### config.mk
export PLATFORM = ihp-sg13g2
export DESIGN_NAME = nibbler_sequencer
export DESIGN_NICKNAME = d
export VERILOG_FILES = /design/src/rtl/nibbler_pkg.sv /design/src/rtl/nibbler_pc.sv /design/src/rtl/nibbler_sequencer.sv
export SDC_FILE = /design/constraint.sdc
export NUM_CORES = 1
export LEC_CHECK = 0
export ABC_CLOCK_PERIOD_IN_PS = 1000
export BUFFER_PORTS_ARGS = -buffer_cell sg13g2_buf_2
export CAP_MARGIN = 20
export CORE_MARGIN = 22
export CORE_UTILIZATION = 48
export CTS_CLUSTER_DIAMETER = 60
export DETAILED_ROUTE_END_ITERATION = 12
export PLACE_DENSITY_LB_ADDON = 0.15
export REMOVE_ABC_BUFFERS = 1
export SLEW_MARGIN = 20
export SYNTH_ARGS = -nofsm -noshare
export SYNTH_HDL_FRONTEND = slang
export SYNTH_SLANG_ARGS = --single-unit
### constraint.sdc
create_clock -name clk -period 1 [get_ports clk]
set_input_delay 0.05 -clock clk [delete_from_list [all_inputs] [get_ports clk]]
set_output_delay 0.05 -clock clk [all_outputs]
set_load 0.1 [all_outputs]
### src/rtl/nibbler_pkg.sv
// Shared types and decode helpers for the nibble processor sequencer.
package nibbler_pkg;

    typedef enum logic [3:0] {
        OP_JC   = 4'h0,
        OP_JNC  = 4'h1,
        OP_CMPI = 4'h2,
        OP_CMPM = 4'h3,
        OP_LIT  = 4'h4,
        OP_IN   = 4'h5,
        OP_LD   = 4'h6,
        OP_ST   = 4'h7,
        OP_JZ   = 4'h8,
        OP_JNZ  = 4'h9,
        OP_ADDI = 4'hA,
        OP_ADDM = 4'hB,
        OP_JMP  = 4'hC,
        OP_OUT  = 4'hD,
        OP_NORI = 4'hE,
        OP_NORM = 4'hF
    } opcode_t;

    typedef enum logic [1:0] {
        IDLE  = 2'd0,
        FETCH = 2'd1,
        EXEC  = 2'd2
    } seq_state_t;

    typedef enum logic [1:0] {
        PC_HOLD = 2'd0,
        PC_INC  = 2'd1,
        PC_LOAD = 2'd2
    } pc_sel_t;

    localparam int CTRL_INC_PC    = 15;
    localparam int CTRL_LOAD_PC_N = 14;

    // Opcodes whose execute cycle latches the ALU carry/zero into the flags.
    function automatic logic alu_flag_ops(input logic [3:0] op);
        logic hit;
        case (opcode_t'(op))
            OP_CMPI, OP_CMPM, OP_ADDI, OP_ADDM, OP_NORI, OP_NORM: hit = 1'b1;
            default:                                              hit = 1'b0;
        endcase
        return hit;
    endfunction

endpackage

### src/rtl/nibbler_pc.sv
// Program counter register with hold / increment / load select.
module nibbler_pc
    import nibbler_pkg::*;
#(
    parameter int PC_W = 12
) (
    input  logic            clk,
    input  logic            reset_n,
    input  pc_sel_t         sel,
    input  logic [PC_W-1:0] load_val,
    output logic [PC_W-1:0] pc,
    output logic [PC_W-1:0] pc_next
);

    localparam logic [PC_W-1:0] PC_ONE = {{(PC_W-1){1'b0}}, 1'b1};

    logic [PC_W-1:0] pc_r;
    logic [PC_W-1:0] pc_next_s;

    // Next-pc select; increment wraps naturally at the address width.
    always_comb begin
        pc_next_s = pc_r;
        case (sel)
            PC_HOLD: pc_next_s = pc_r;
            PC_INC:  pc_next_s = pc_r + PC_ONE;
            PC_LOAD: pc_next_s = load_val;
            default: pc_next_s = pc_r;
        endcase
    end

    // PC storage.
    always_ff @(posedge clk or negedge reset_n) begin
        if (!reset_n) begin
            pc_r <= {PC_W{1'b0}};
        end else begin
            pc_r <= pc_next_s;
        end
    end

    assign pc      = pc_r;
    assign pc_next = pc_next_s;

endmodule

### src/rtl/nibbler_sequencer.sv
// Fetch/execute sequencer: FSM, instruction register and C/Z flags.
// Optional breakpoint logic is enabled by defining NIBBLER_SEQ_BREAKPOINT_EN.
module nibbler_sequencer
    import nibbler_pkg::*;
#(
    parameter int PC_W    = 12,
    parameter int INSTR_W = 8,
    parameter int CTRL_W  = 16
) (
    input  logic               clk,
    input  logic               reset_n,
    input  logic               run,
    input  logic               step,
    input  logic [INSTR_W-1:0] prog_byte,
    output logic [PC_W-1:0]    pc,
    output logic [6:0]         ctrl_addr,
    input  logic [CTRL_W-1:0]  ctrl_word,
    input  logic               alu_c,
    input  logic               alu_z,
    output logic [3:0]         operand,
    output logic [PC_W-1:0]    mem_addr,
    output logic               phase,
    output logic               halted
`ifdef NIBBLER_SEQ_BREAKPOINT_EN
    ,
    input  logic               bp_en,
    input  logic [PC_W-1:0]    bp_addr,
    output logic               bp_hit
`endif
);

    seq_state_t         state_r;
    seq_state_t         next_state_s;
    logic [INSTR_W-1:0] ir_r;
    logic               c_flag_r;
    logic               z_flag_r;
    pc_sel_t            pc_sel_s;
    logic               flag_wr_s;
    logic               bp_stop_s;
    logic [PC_W-1:0]    pc_s;
    logic [PC_W-1:0]    pc_next_s;
    logic [PC_W-1:0]    mem_addr_s;
    logic               unused_ctrl_s;

    assign mem_addr_s    = PC_W'({ir_r[3:0], prog_byte});
    assign unused_ctrl_s = ^ctrl_word;

    nibbler_pc #(
        .PC_W (PC_W)
    ) u_pc (
        .clk      (clk),
        .reset_n  (reset_n),
        .sel      (pc_sel_s),
        .load_val (mem_addr_s),
        .pc       (pc_s),
        .pc_next  (pc_next_s)
    );

`ifdef NIBBLER_SEQ_BREAKPOINT_EN
    logic bp_hit_r;

    assign bp_stop_s = (state_r == EXEC) && bp_en && (pc_next_s == bp_addr);

    // Sticky breakpoint indication, cleared when execution resumes.
    always_ff @(posedge clk or negedge reset_n) begin
        if (!reset_n) begin
            bp_hit_r <= 1'b0;
        end else if ((state_r == IDLE) && (next_state_s == FETCH)) begin
            bp_hit_r <= 1'b0;
        end else if (bp_stop_s) begin
            bp_hit_r <= 1'b1;
        end else begin
            bp_hit_r <= bp_hit_r;
        end
    end

    assign bp_hit = bp_hit_r;
`else
    assign bp_stop_s = 1'b0;
`endif

    // State register.
    always_ff @(posedge clk or negedge reset_n) begin
        if (!reset_n) begin
            state_r <= IDLE;
        end else begin
            state_r <= next_state_s;
        end
    end

    // Next-state logic; step only matters while idle.
    always_comb begin
        next_state_s = state_r;
        case (state_r)
            IDLE: begin
                if (run || step) begin
                    next_state_s = FETCH;
                end else begin
                    next_state_s = IDLE;
                end
            end
            FETCH: next_state_s = EXEC;
            EXEC: begin
                if (run && !bp_stop_s) begin
                    next_state_s = FETCH;
                end else begin
                    next_state_s = IDLE;
                end
            end
            default: next_state_s = IDLE;
        endcase
    end

    // Per-state outputs and PC/flag controls; LOAD_PC_N low outranks INC_PC.
    always_comb begin
        pc_sel_s  = PC_HOLD;
        flag_wr_s = 1'b0;
        phase     = 1'b0;
        halted    = 1'b0;
        case (state_r)
            IDLE: begin
                halted = 1'b1;
            end
            FETCH: begin
                pc_sel_s = PC_INC;
            end
            EXEC: begin
                phase     = 1'b1;
                flag_wr_s = alu_flag_ops(ir_r[INSTR_W-1:INSTR_W-4]);
                if (!ctrl_word[CTRL_LOAD_PC_N]) begin
                    pc_sel_s = PC_LOAD;
                end else if (ctrl_word[CTRL_INC_PC]) begin
                    pc_sel_s = PC_INC;
                end else begin
                    pc_sel_s = PC_HOLD;
                end
            end
            default: begin
                halted = 1'b1;
            end
        endcase
    end

    // Instruction register, loaded at the end of FETCH.
    always_ff @(posedge clk or negedge reset_n) begin
        if (!reset_n) begin
            ir_r <= {INSTR_W{1'b0}};
        end else if (state_r == FETCH) begin
            ir_r <= prog_byte;
        end else begin
            ir_r <= ir_r;
        end
    end

    // Carry/zero flags, written only by ALU-flag opcodes at the end of EXEC.
    always_ff @(posedge clk or negedge reset_n) begin
        if (!reset_n) begin
            c_flag_r <= 1'b0;
            z_flag_r <= 1'b0;
        end else if (flag_wr_s) begin
            c_flag_r <= alu_c;
            z_flag_r <= alu_z;
        end else begin
            c_flag_r <= c_flag_r;
            z_flag_r <= z_flag_r;
        end
    end

    assign pc        = pc_s;
    assign ctrl_addr = {ir_r[INSTR_W-1:INSTR_W-4], ~c_flag_r, ~z_flag_r, phase};
    assign operand   = ir_r[3:0];
    assign mem_addr  = mem_addr_s;

endmodule

== Yosys cells after proc, flatten, opt, wreduce, memory -nomap -nowiden ==
Cells that the tools add are included.
Word-level totals
  bits in registers: 24
  input port bits: 30
  output and inout port bits: 37
  logic and storage cells: 34
Cells by class
  $add $sub $neg: 1
  equality and inequality tests: 10
  multiplexer cells: 11
  bitwise gates (word level): 2
  reduce and logical (&&, ||, !) cells: 5
Operators by type and width (count)
  case mux 12 bit (2 select lines): 1
  equality test 4 bit (second input constant): 4
  adder 12 x 1 -> 12 bit (second input constant): 1
  equality test 4 x 2 -> 1 bit (second input constant): 2
  two-way mux 1 bit: 7
  case mux 2 bit (3 select lines): 1
  OR reduction 6 bit: 1
  equality test 2 x 1 -> 1 bit (second input constant): 2
  equality test 2 bit (second input constant): 2
  case mux 2 bit (2 select lines): 1
  zero test 2 bit: 1
  two-way mux 2 bit: 1
  NOT 1 bit: 2
  nonzero test 2 bit: 1
  OR reduction 2 bit: 1
  logical OR 1 bit: 1

== Longest topological paths before layout ==
Gate-level depths: netlist of the first run.
  word-level depth: 5
  depth in mapped cells: 7
  gate-level depth less buffers: 5

== Hierarchy ==
Synthesis of the first run repeated with hierarchy kept, for this count alone.
Second synthesis, totals
  cell total of the unflattened synthesis: 133
  area, all modules: 2342.4 µm²
Modules (own cells, without submodules)
  nibbler_pc: times used 1, cells an instance 84, area an instance 1357.1 µm², sequential area each 587.9 µm²
  nibbler_sequencer: times used 1, cells an instance 49, area an instance 985.2 µm², sequential area each 587.9 µm²

== Worst setup path after synthesis of the first run ==
Ideal clock, no wire load.
  path type: register to register
  start: reg u_pc.pc_r[0] (netlist: u_pc.pc[0])
  end: reg u_pc.pc_r[8] (netlist: u_pc.pc[8])
  library setup time: 0.137 ns
  arrival time: 1.221 ns
  data required time: 0.863 ns
  slack: -0.358 ns
  cell stages (with the launch flop): 5
  path buffers: 0
  clock period less this slack: 1.358 ns
  cells stage by stage: dfrbpq_1 -> nand3_1 -> nor2_1 -> a221oi_1 -> nor4_2
On the way
  word-level cells in the longest chain between the ends: 2
Ends and longest elaborated chain
  start: declaration: line nibbler_pc.sv:17  | logic [PC_W-1:0] pc_r;
  start signal: assignment: line nibbler_pc.sv:34  | pc_r <= {PC_W{1'b0}};
  start signal: assignment: line nibbler_pc.sv:36  | pc_r <= pc_next_s;
  adder 12 x 1 -> 12 bit: line nibbler_pc.sv:25  | PC_INC: pc_next_s = pc_r + PC_ONE;
  case mux 12 bit (2 select lines): line nibbler_pc.sv:23  | case (sel)
No other way between the ends.
A chain may end at the register's enable or synchronous reset.

== Worst setup path in the final report of the first run ==
  start: reg state_r[0]
  end: reg u_pc.pc_r[6] (netlist: u_pc.pc[6])
On the way
  word-level cells in the longest chain between the ends: 4
  elaborated cells on any way between the ends: 7
  those cells by class: eq/ne: 4; mux: 2; reduce/logical: 1
Ends and longest elaborated chain
  start: declaration: line nibbler_sequencer.sv:32  | seq_state_t state_r;
  start signal: assignment: line nibbler_sequencer.sv:87  | state_r <= next_state_s;
  equality test 2 bit or equality test 2 x 1 -> 1 bit (tied branches): line nibbler_sequencer.sv:120  | case (state_r)
  case mux 2 bit (2 select lines) *: line nibbler_sequencer.sv:120
  equality test 2 bit or equality test 2 x 1 -> 1 bit (tied branches): line nibbler_pc.sv:23
  case mux 12 bit (2 select lines) or nonzero test 2 bit (tied branches)
Every way passes the cells marked *; elsewhere a longest branch is shown, timed or not.

==> results.toml, run 1 <==
[run_status]
outcome = "finished, violations left"
failed_checks = "setup timing"

[cells_and_area]
n_fill_cell = 258
final_cells = 215
layout-drive-gt1-share = 0.367
area_delta_synth_final_pct = 28.0
fin_area_um2 = 3090
fin_nets = 247
fin_util = 0.644
n_antenna_cell = 0

[synth]
synthFlopType = "dfrbpq_1"
syn_area_um2 = 2410
syn_area_per_cell_um2 = 16.7
yosysTopAreaCell = "dfrbpq_1"
synth.area.top_cells = "dfrbpq_1 49%, mux2_1 6.0%, o21ai_1 5.6%"
yosysWarnings = 1
ys_ff_latch = 24
ys_top_cells_by_count = "24 x dfrbpq_1, 16 x inv_1, 15 x o21ai_1"
yosysTopAreaCellShare = 0.487
synth_most_common_cell = "dfrbpq_1"
ys_types = 27
synth-seq-area-share = 0.487
netlist_instances = 145

[worst_setup_path]
path_max_fanout = 8
cp.arrival_ns = 1.07
crit_type = "reg2reg"
path_delay_family = "compound AO/OA/AOI/OAI gates"
cp_cell_sequence = "nand2b_2, inv_4, a21o_2, buf_8, o21ai_1, a22oi_1"
setup.worst_path.end_class = "flip-flop"
crit_path_max_incr_delay_ns = 0.19
r2r_cells = 6
startpoint_type = "flip-flop"
critPathRequiredTime_ns = 1.05
path_buf_inv = 2
cp_slowest_cell = "dfrbpq_2"
cp.depth = 6

[sta]
period_needed_ns = 1.02
fin_crit_sh = 1.02
rsz0062_at_grt = "yes"
drv_fanout = 0
slew_headroom = 0.911
maxClockFrequency_ghz = 0.977
fin_skew_ns = 0.00468
worst_slack_ns = -0.0234
hold_viol = 0
worstMarginPinSlew_ns = 0.224
finalSetupTns_ns = -0.0234
finalMaxSlewViolations = 0
finalSetupViolCount = 1

[die]
tap_cells = 0
rows = 18
die-width_um = 115
start_util = 0.503
die-area_um2 = 13200
die_h_um = 115
ios = 67
coreArea_um2 = 4800

[power]
vdd_drop_max_mv = 11.5
clkPwrFrac = 0.070
power.density_nw_per_um2 = 1740
switching_share = 0.491
netSwitchingPower_mw = 2.65
finalPower_mw = 5.39
pwr-share-comb = 0.556
seqPwrFrac = 0.374
p_int_mw = 2.74
leakage_nw = 125

[global_routing]
groute.layer.metal4.usage = 0.00113
gr-usage-metal2 = 0.151
grt_pass1_wl_um = 8260
grt_pass1_vias = 1264
grt_busiest_layer = "Metal2"
grt_max_degree = 9
grt_use_total = 0.0597
overflow = 0
antenna_found_initial = 0
grtUsagemetal3 = 0.0944

[clock_tree]
cts_made_buffers = 5
insertion_delay_ns = 0.19
htree_levels = 2
cts_tree = "built"
root_buffer = "buf_4"
cts_buffer_depth = 2
cts.sink_count = 24
cts.clk_slew.worst_paths_ns = 0.04

[detailed_routing]
wl_metal2_um = 3120
firstDrtPassIters = 4
wl_um = 5600
via_count = 1232
ant_nets = 0
wl_metal3_um = 2390
wl_per_cell_um = 26.1
route.metal4.wl_um = 86
vias_per_cell = 5.73
drt-initial-drc-count = 76
drc = 0

[place]
hpwl_um = 4500
gp_congestion = 0.532
dpl_cell_area_um2 = 2870
portBuffers = 52
placed_cells = 201

[worst_hold_path]
min_path_cells = 3
hold_path.class = "in2reg"

[run]
cap_violations = 0
-- cells in the final DEF, fill, tap and decap left out, types with 3 or more instances in the layout --
cell,Yosys,final
nor3_1,6,5
dfrbpq_1,24,19
nor4_2,3,3
a221oi_1,5,5
buf_2,0,53
buf_1,14,24
nor2_1,12,12
nand2_1,5,5
o21ai_1,15,15
inv_1,16,16
nand3_1,5,5
mux2_1,8,8
and4_1,3,3
buf_8,3,3
buf_4,0,7
dfrbpq_2,0,5
a22oi_1,6,6
-- layout make-up --
class                      count  area (um^2)  share of cell area
sequential                    24         1180               0.383
timing repair buffer          82          755               0.244
inverter                      17         98.0              0.0317
clock buffer                   5         72.6              0.0235
multi-input combinational     87          982               0.317
-- timing repair --
action	in CTS	in global routing
hold endpoints to repair	0	0
gates resized for setup	0	15
setup buffers	0	9
setup endpoints to repair	0	12
hold buffers	0	0
-- kinds of logic (layout without fill, tap and decap cells) --
| kind of cell | Yosys count | count (layout) | share of synthesized area |
|---|---|---|---|
| AOI/OAI and AO/OA | 31 | 31 | 0.137 |
| buffers and inverters | 34 | 104 | 0.112 |
| DFF | 24 | 24 | 0.487 |
| muxes | 8 | 8 | 0.0601 |
| and+or+nand+nor | 48 | 48 | 0.204 |
-- per-stage QoR --
stage                     worst slack, ns  hold WS, ns
after floorplan                    -0.358        0.100
after global placement             0.0498        0.211
after detailed placement           0.0310        0.217
after CTS                        0.000708       0.0139
after global routing              -0.0770       0.0302
final                             -0.0234       0.0183
-- state kept, by name, summed over array words and instances (netlist names) --
| signal | cells |
|---|---|
| u_pc.pc | 12 |
| state_r | 2 |
| c_flag_r | 1 |
| ir_r | 8 |
| z_flag_r | 1 |
-- path summary, 6_finish.rpt --
check / slack, ns / endpoint / startpoint
setup / recovery: -0.02 / u_pc.pc[6]$_DFFE_PN0P_ / state_r[0]$_DFF_PN0_
hold / removal: 0.02 / state_r[0]$_DFF_PN0_ / run
setup reg to reg: -0.02 / u_pc.pc[6]$_DFFE_PN0P_ / state_r[0]$_DFF_PN0_
hold reg to reg: 0.29 / ir_r[4]$_DFFE_PN0P_ / ir_r[4]$_DFFE_PN0P_
max in group asynchronous: 0.63 / u_pc.pc[10]$_DFFE_PN0P_ / reset_n
min in group asynchronous: 0.08 / ir_r[1]$_DFFE_PN0P_ / reset_n
-- per-layer routing --
layer / share of wire / up-vias
Metal1: - / 657
Metal2: 0.56 / 549
Metal3: 0.43 / 24
Metal4: 0.015 / 2
Metal5: 0.00089 / -
-- power groups by stage --
stage	Sequential, mW	Combinational [mW]	Clock, mW
2_1_floorplan	3.34	0.789	0
3_3_place_gp	2.00	2.85	0
3_5_place_dp	2.02	2.86	0
4_1_cts	2.00	2.87	0.386
5_1_grt	2.05	3.13	0.424
6_report	2.01	2.99	0.378
-- worst reg2reg max path: cells and delay by family (launching register included) --
kind,cells,stage delay (ns)
AND/OR/NAND/NOR,1,0.15
AO/OA/AOI/OAI,3,0.38
flip-flops,1,0.19
buffers and inverters,2,0.17
Note: power is estimated with default switching activity, not from simulation.
==> run 2, diff against run 1 <==
--- a/config.mk
+++ b/config.mk
@@ -14,6 +14,7 @@
 export DETAILED_ROUTE_END_ITERATION = 12
 export PLACE_DENSITY_LB_ADDON = 0.15
 export REMOVE_ABC_BUFFERS = 1
+export SETUP_SLACK_MARGIN = 0.4
 export SLEW_MARGIN = 20
 export SYNTH_ARGS = -nofsm -noshare
 export SYNTH_HDL_FRONTEND = slang
==> run 2 against run 1 <==
The flow still finishes with violations (setup timing). Wire length is 33% higher. Clock power grew 2%. Fmax shrank 2.5%. Count of clock-buffer cells in the layout unchanged. Non-clock buffer count is 25 higher. Worst setup slack worse by 0.026 ns. Combinational power grew 52%. Global-route usage grew 1.3 points. Critical path depth increased by 3. Utilization grew 24 points. Die area unchanged.
==> results.toml, run 2 (synthesis gave the netlist of run 1 again) <==
[run_status]
outcome = "finished, violations left"
failed_checks = "setup timing"

[worst_setup_path]
setup.worst_path.end_class = "flip-flop"
r2r_start = "state_r[0]$_DFF_PN0_"
r2r_cells = 9
crit_type = "reg2reg"
regToRegSetupSlack_ns = -0.05
cp.arrival_ns = 1.11
reg2reg_to = "u_pc.pc[6]$_DFFE_PN0P_"
critPathRequiredTime_ns = 1.06
path_max_fanout = 6
startpoint_type = "flip-flop"

[die]
die-area_um2 = 13200
die-width_um = 115
ios = 67
coreArea_um2 = 4800
start_util = 0.503
die_h_um = 115
tap_cells = 0
rows = 18

[sta]
finalMaxSlewViolations = 0
rsz0062_at_grt = "yes"
maxClockFrequency_ghz = 0.953
fin_crit_sh = 1.05
finalSetupViolCount = 9
slew_headroom = 0.911
worst_slack_ns = -0.0495
drv_fanout = 0
hold_viol = 0
fin_skew_ns = 0.00309
worstMarginPinSlew_ns = 0.223
period_needed_ns = 1.05

[worst_hold_path]
hold_path.class = "in2reg"
min_path_cells = 3
hp-start = "run"
holdPathEnd = "state_r[0]$_DFF_PN0_"

[place]
portBuffers = 52
gp_congestion = 0.532
dpl_cell_area_um2 = 2870
placed_cells = 201
hpwl_um = 4500

[clock_tree]
root_buffer = "buf_4"
insertion_delay_ns = 0.20
cts_made_buffers = 5
cts_buffer_depth = 2
cts.clk_slew.worst_paths_ns = 0.04
htree_levels = 2
cts.sink_count = 24
cts_tree = "built"

[cells_and_area]
final_cells = 240
layout-drive-gt1-share = 0.500
fin_nets = 272
mostFrequentLayoutCell = "buf_2"
area_delta_synth_final_pct = 76.3
fin_area_um2 = 4260
n_antenna_cell = 0
final_cell_mix = "37 x buf_2, 29 x buf_1, 23 x buf_8, 19 x dfrbpq_2, 17 x buf_16"
largest_register_ffs = 12

[power]
leakage_nw = 94.2
seqPwrFrac = 0.311
p_int_mw = 4.12
netSwitchingPower_mw = 3.04
clkPwrFrac = 0.054
vdd_drop_max_mv = 11.3
pwr-share-comb = 0.635
power.density_nw_per_um2 = 1680
switching_share = 0.424

[run]
cap_violations = 0

[detailed_routing]
wl_per_cell_um = 31.1
wl_um = 7460
ant_nets = 0
firstDrtPassIters = 4
drc = 0
vias_per_cell = 6.25
via_count = 1501
drt-initial-drc-count = 215

[global_routing]
antenna_found_initial = 0
grt_pass1_wl_um = 10100
grt_max_degree = 9
grt_use_total = 0.0730
grt_pass1_vias = 1415
overflow = 0
run 2: stage by stage:
stage                     setup slack, ns  power [mW]  TNS [ns]  utilization  hold WS [ns]
after floorplan                    -0.358        4.13     -3.18            -         0.100
after global placement             0.0498        4.85         0        0.599         0.211
after detailed placement           0.0310        4.88         0        0.599         0.217
after CTS                          0.0605        6.49         0        0.778        0.0138
after global routing               -0.109        7.38    -0.812        0.887        0.0314
final                             -0.0495        7.16    -0.253        0.887        0.0176
run 2: routing by layer:
layer / share of wire / wire length (um) / up-vias / track usage
Metal1: - / - / 703 / -
Metal2: 0.56 / 4140 / 708 / 0.205
Metal3: 0.37 / 2760 / 90 / 0.0992
Metal4: 0.074 / 554 / 0 / 0.00188
Metal5: 0 / 0 / - / 0
run 2: cell type report:
type                       instances  area [um^2]
sequential                        24         1210
timing repair buffer             107         1870
multi-input combinational         87          992
fill                             135          544
inverter                          17          107
clock buffer                       5         72.6
run 2: critical path, stage by stage (launching register included):
cell and delay [ns]:
dfrbpq_2 0.19, buf_4 0.09, buf_8 0.06, nand2b_2 0.06, inv_2 0.04, a21o_2 0.12, buf_2 0.11, buf_8 0.08
o21ai_1 0.06, a22oi_1 0.10
run 2: how the worst max path moves through the flow:
stage | start | to | slack [ns]
after floorplan | u_pc.pc[0]$_DFFE_PN0P_ | u_pc.pc[8]$_DFFE_PN0P_ | -0.36
after global placement | state_r[0]$_DFF_PN0_ | u_pc.pc[5]$_DFFE_PN0P_ | 0.05
after detailed placement | state_r[0]$_DFF_PN0_ | u_pc.pc[5]$_DFFE_PN0P_ | 0.03
after CTS | state_r[0]$_DFF_PN0_ | u_pc.pc[5]$_DFFE_PN0P_ | 0.06
after global routing | state_r[0]$_DFF_PN0_ | u_pc.pc[10]$_DFFE_PN0P_ | -0.11
final | state_r[0]$_DFF_PN0_ | u_pc.pc[6]$_DFFE_PN0P_ | -0.05
run 2: power groups by stage:
stage / combinational, mW / clock (mW) / sequential (mW)
final: 4.55 / 0.385 / 2.23
after global routing: 4.70 / 0.426 / 2.26
after CTS: 3.97 / 0.386 / 2.14
after detailed placement: 2.86 / 0 / 2.02
after global placement: 2.85 / 0 / 2.00
after floorplan: 0.789 / 0 / 3.34
run 2: timing repair:
| action | 4_1_cts | 5_1_grt |
|---|---|---|
| setup endpoints to repair | 52 | 50 |
| resized for setup | 100 | 39 |
| setup buffers | 16 | 18 |
| hold buffers | 0 | 0 |
| pin swaps | 15 | 9 |
==> run 3, diff against run 2 <==
--- a/config.mk
+++ b/config.mk
@@ -12,7 +12,7 @@
 export CORE_UTILIZATION = 48
 export CTS_CLUSTER_DIAMETER = 60
 export DETAILED_ROUTE_END_ITERATION = 12
-export PLACE_DENSITY_LB_ADDON = 0.15
+export PLACE_DENSITY_LB_ADDON = 0.2
 export REMOVE_ABC_BUFFERS = 1
 export SETUP_SLACK_MARGIN = 0.4
 export SLEW_MARGIN = 20
==> constraint.sdc (replaced) <==
create_clock -name clk -period 1 [get_ports clk]
set_input_delay 0 -clock clk [delete_from_list [all_inputs] [get_ports clk]]
set_output_delay 0 -clock clk [all_outputs]
set_load 0.1 [all_outputs]
==> run 3 against run 2 <==
The run now ends clean. Clock skew rose by 0.0014 ns. Global-route usage is 0.16 points lower. Register-to-register slack better by 0.07 ns. Fmax increased by 6.6%. Power shrank 9.4%. Sequential share of layout area up 2.4 points. Clock power is essentially flat. Flip-flop and latch count unchanged. Worst hold slack lost 0.0092 ns. Sequential power fell by 5%.
==> results.toml, run 3 (synthesis gave the netlist of run 1 again) <==
[cells_and_area]
layout-drive-gt1-share = 0.459
fin_area_um2 = 3870
final_cell_mix = "36 x buf_2, 29 x buf_8, 20 x buf_1, 16 x inv_1, 15 x o21ai_1"
mostFrequentLayoutCell = "buf_2"
area_delta_synth_final_pct = 60.3
n_fill_cell = 167
n_antenna_cell = 0
largest_register_ffs = 12
fin_util = 0.807
fin_nets = 263

[worst_setup_path]
cp_slowest_cell = "dfrbpq_2"
regToRegSetupSlack_ns = 0.02
setup.worst_path.end_class = "flip-flop"
path_max_fanout = 7
r2r_start = "state_r[0]$_DFF_PN0_"
crit_path_max_incr_delay_ns = 0.19
r2r_cells = 6
critPathRequiredTime_ns = 1.06
cp.arrival_ns = 1.04
path_buf_inv = 2
path_delay_family = "compound AO/OA/AOI/OAI gates"
crit_type = "reg2reg"
startpoint_type = "flip-flop"
reg2reg_to = "u_pc.pc[1]$_DFFE_PN0P_"
cp_cell_sequence = "nand2b_2, inv_4, a21o_2, buf_8, o21ai_1, a22oi_1"

[die]
die_h_um = 115
rows = 18
start_util = 0.503
die-area_um2 = 13200
ios = 67
tap_cells = 0
coreArea_um2 = 4800
die-width_um = 115

[clock_tree]
htree_levels = 2
cts.clk_slew.worst_paths_ns = 0.05
cts_buffer_depth = 2
insertion_delay_ns = 0.19
cts.sink_count = 24
cts_tree = "built"
cts_made_buffers = 5
root_buffer = "buf_4"

[place]
gp_congestion = 0.515
post-place-ws_ns = -0.0159
hpwl_um = 4580
dpl_cell_area_um2 = 2890
portBuffers = 52

[detailed_routing]
wl_per_cell_um = 29.1
ant_nets = 0
wl_metal3_um = 2690
route.metal4.wl_um = 508
drt-initial-drc-count = 138
firstDrtPassIters = 4
vias_per_cell = 6.23
wl_metal2_um = 3520
drc = 0
routed.top_layer = "Metal4"
via_count = 1439
wl_um = 6720

[run]
cap_violations = 0

[sta]
rsz0062_at_grt = "yes"
finalSetupViolCount = 0
worst_slack_ns = 0.0159
worstMarginPinSlew_ns = 0.236
finalSetupTns_ns = 0
hold_viol = 0
drv_fanout = 0
fin_skew_ns = 0.00449
maxClockFrequency_ghz = 1.02
slew_headroom = 0.906
period_needed_ns = 0.984
finalMaxSlewViolations = 0
fin_crit_sh = 0.984

[run_status]
outcome = "completed"

[power]
power.density_nw_per_um2 = 1680
leakage_nw = 107
vdd_drop_max_mv = 14.3
finalPower_mw = 6.49

[global_routing]
grt_max_degree = 9
grt_pass1_wl_um = 9730
grt_pass1_vias = 1414
overflow = 0
antenna_found_initial = 0
grt_use_total = 0.0714

[worst_hold_path]
holdPathEnd = "z_flag_r$_DFFE_PN0P_"
hp-start = "alu_z"
hold_path.class = "in2reg"
min_path_cells = 2
run 3: changes by cell type in the layout (fill, tap and decap cells not counted), sizes merged:
cell         previous run  this run
dlygate4sd3             0         4
buf                   112        99
run 3: how the worst max path moves through the flow:
stage / from / to / slack [ns] / cells past startpoint
6_report: state_r[0]$_DFF_PN0_ / u_pc.pc[1]$_DFFE_PN0P_ / 0.02 / 6
5_1_grt: state_r[0]$_DFF_PN0_ / u_pc.pc[1]$_DFFE_PN0P_ / -0.03 / 7
4_1_cts: state_r[0]$_DFF_PN0_ / u_pc.pc[9]$_DFFE_PN0P_ / 0.05 / 6
3_5_place_dp: state_r[0]$_DFF_PN0_ / u_pc.pc[1]$_DFFE_PN0P_ / -0.02 / 6
3_3_place_gp: state_r[0]$_DFF_PN0_ / u_pc.pc[7]$_DFFE_PN0P_ / 0.05 / 5
2_1_floorplan: u_pc.pc[0]$_DFFE_PN0P_ / u_pc.pc[8]$_DFFE_PN0P_ / -0.36 / 4
run 3: area by class of cell:
type / count / area, um^2 / share of cell area
inverters: 17 / 98.0 / 0.0253
flip-flops and latches: 24 / 1200 / 0.309
multi-input cells: 87 / 1000 / 0.258
clock buffers: 5 / 72.6 / 0.0187
repair buffers: 98 / 1510 / 0.389
run 3: layer usage:
layer   track usage  up-vias
Metal1            -      688
Metal2        0.201      686
Metal3       0.0941       65
Metal4      0.00528        0
Metal5            0        -
run 3: worst register-to-register path: cells and delay by family (launching register included):
family / cells / stage delay, ns
flops: 1 / 0.19
simple gates: 1 / 0.15
buf+inv: 2 / 0.17
compound gates: 3 / 0.34
run 3: per-stage QoR:
step	std cells	hold slack [ns]
global placement	202	0.165
finish	231	0.00833
global route	231	0.00871
detailed placement	202	0.174
CTS	228	0.000318
floorplan	128	0
run 3: power by group:
group | internal, mW | switching [mW] | total, mW
logic | 1.60 | 2.39 | 3.98
registers | 1.84 | 0.275 | 2.12
clock network | 0.184 | 0.203 | 0.388
total | 3.62 | 2.86 | 6.49
run 3: timing repair:
item | CTS | global route
resized for setup | 84 | 24
endpoints found under the setup margin | 52 | 49
hold buffers | 4 | 0
pin swaps | 9 | 14
endpoints found under the hold margin | 3 | 0
setup buffers | 17 | 3
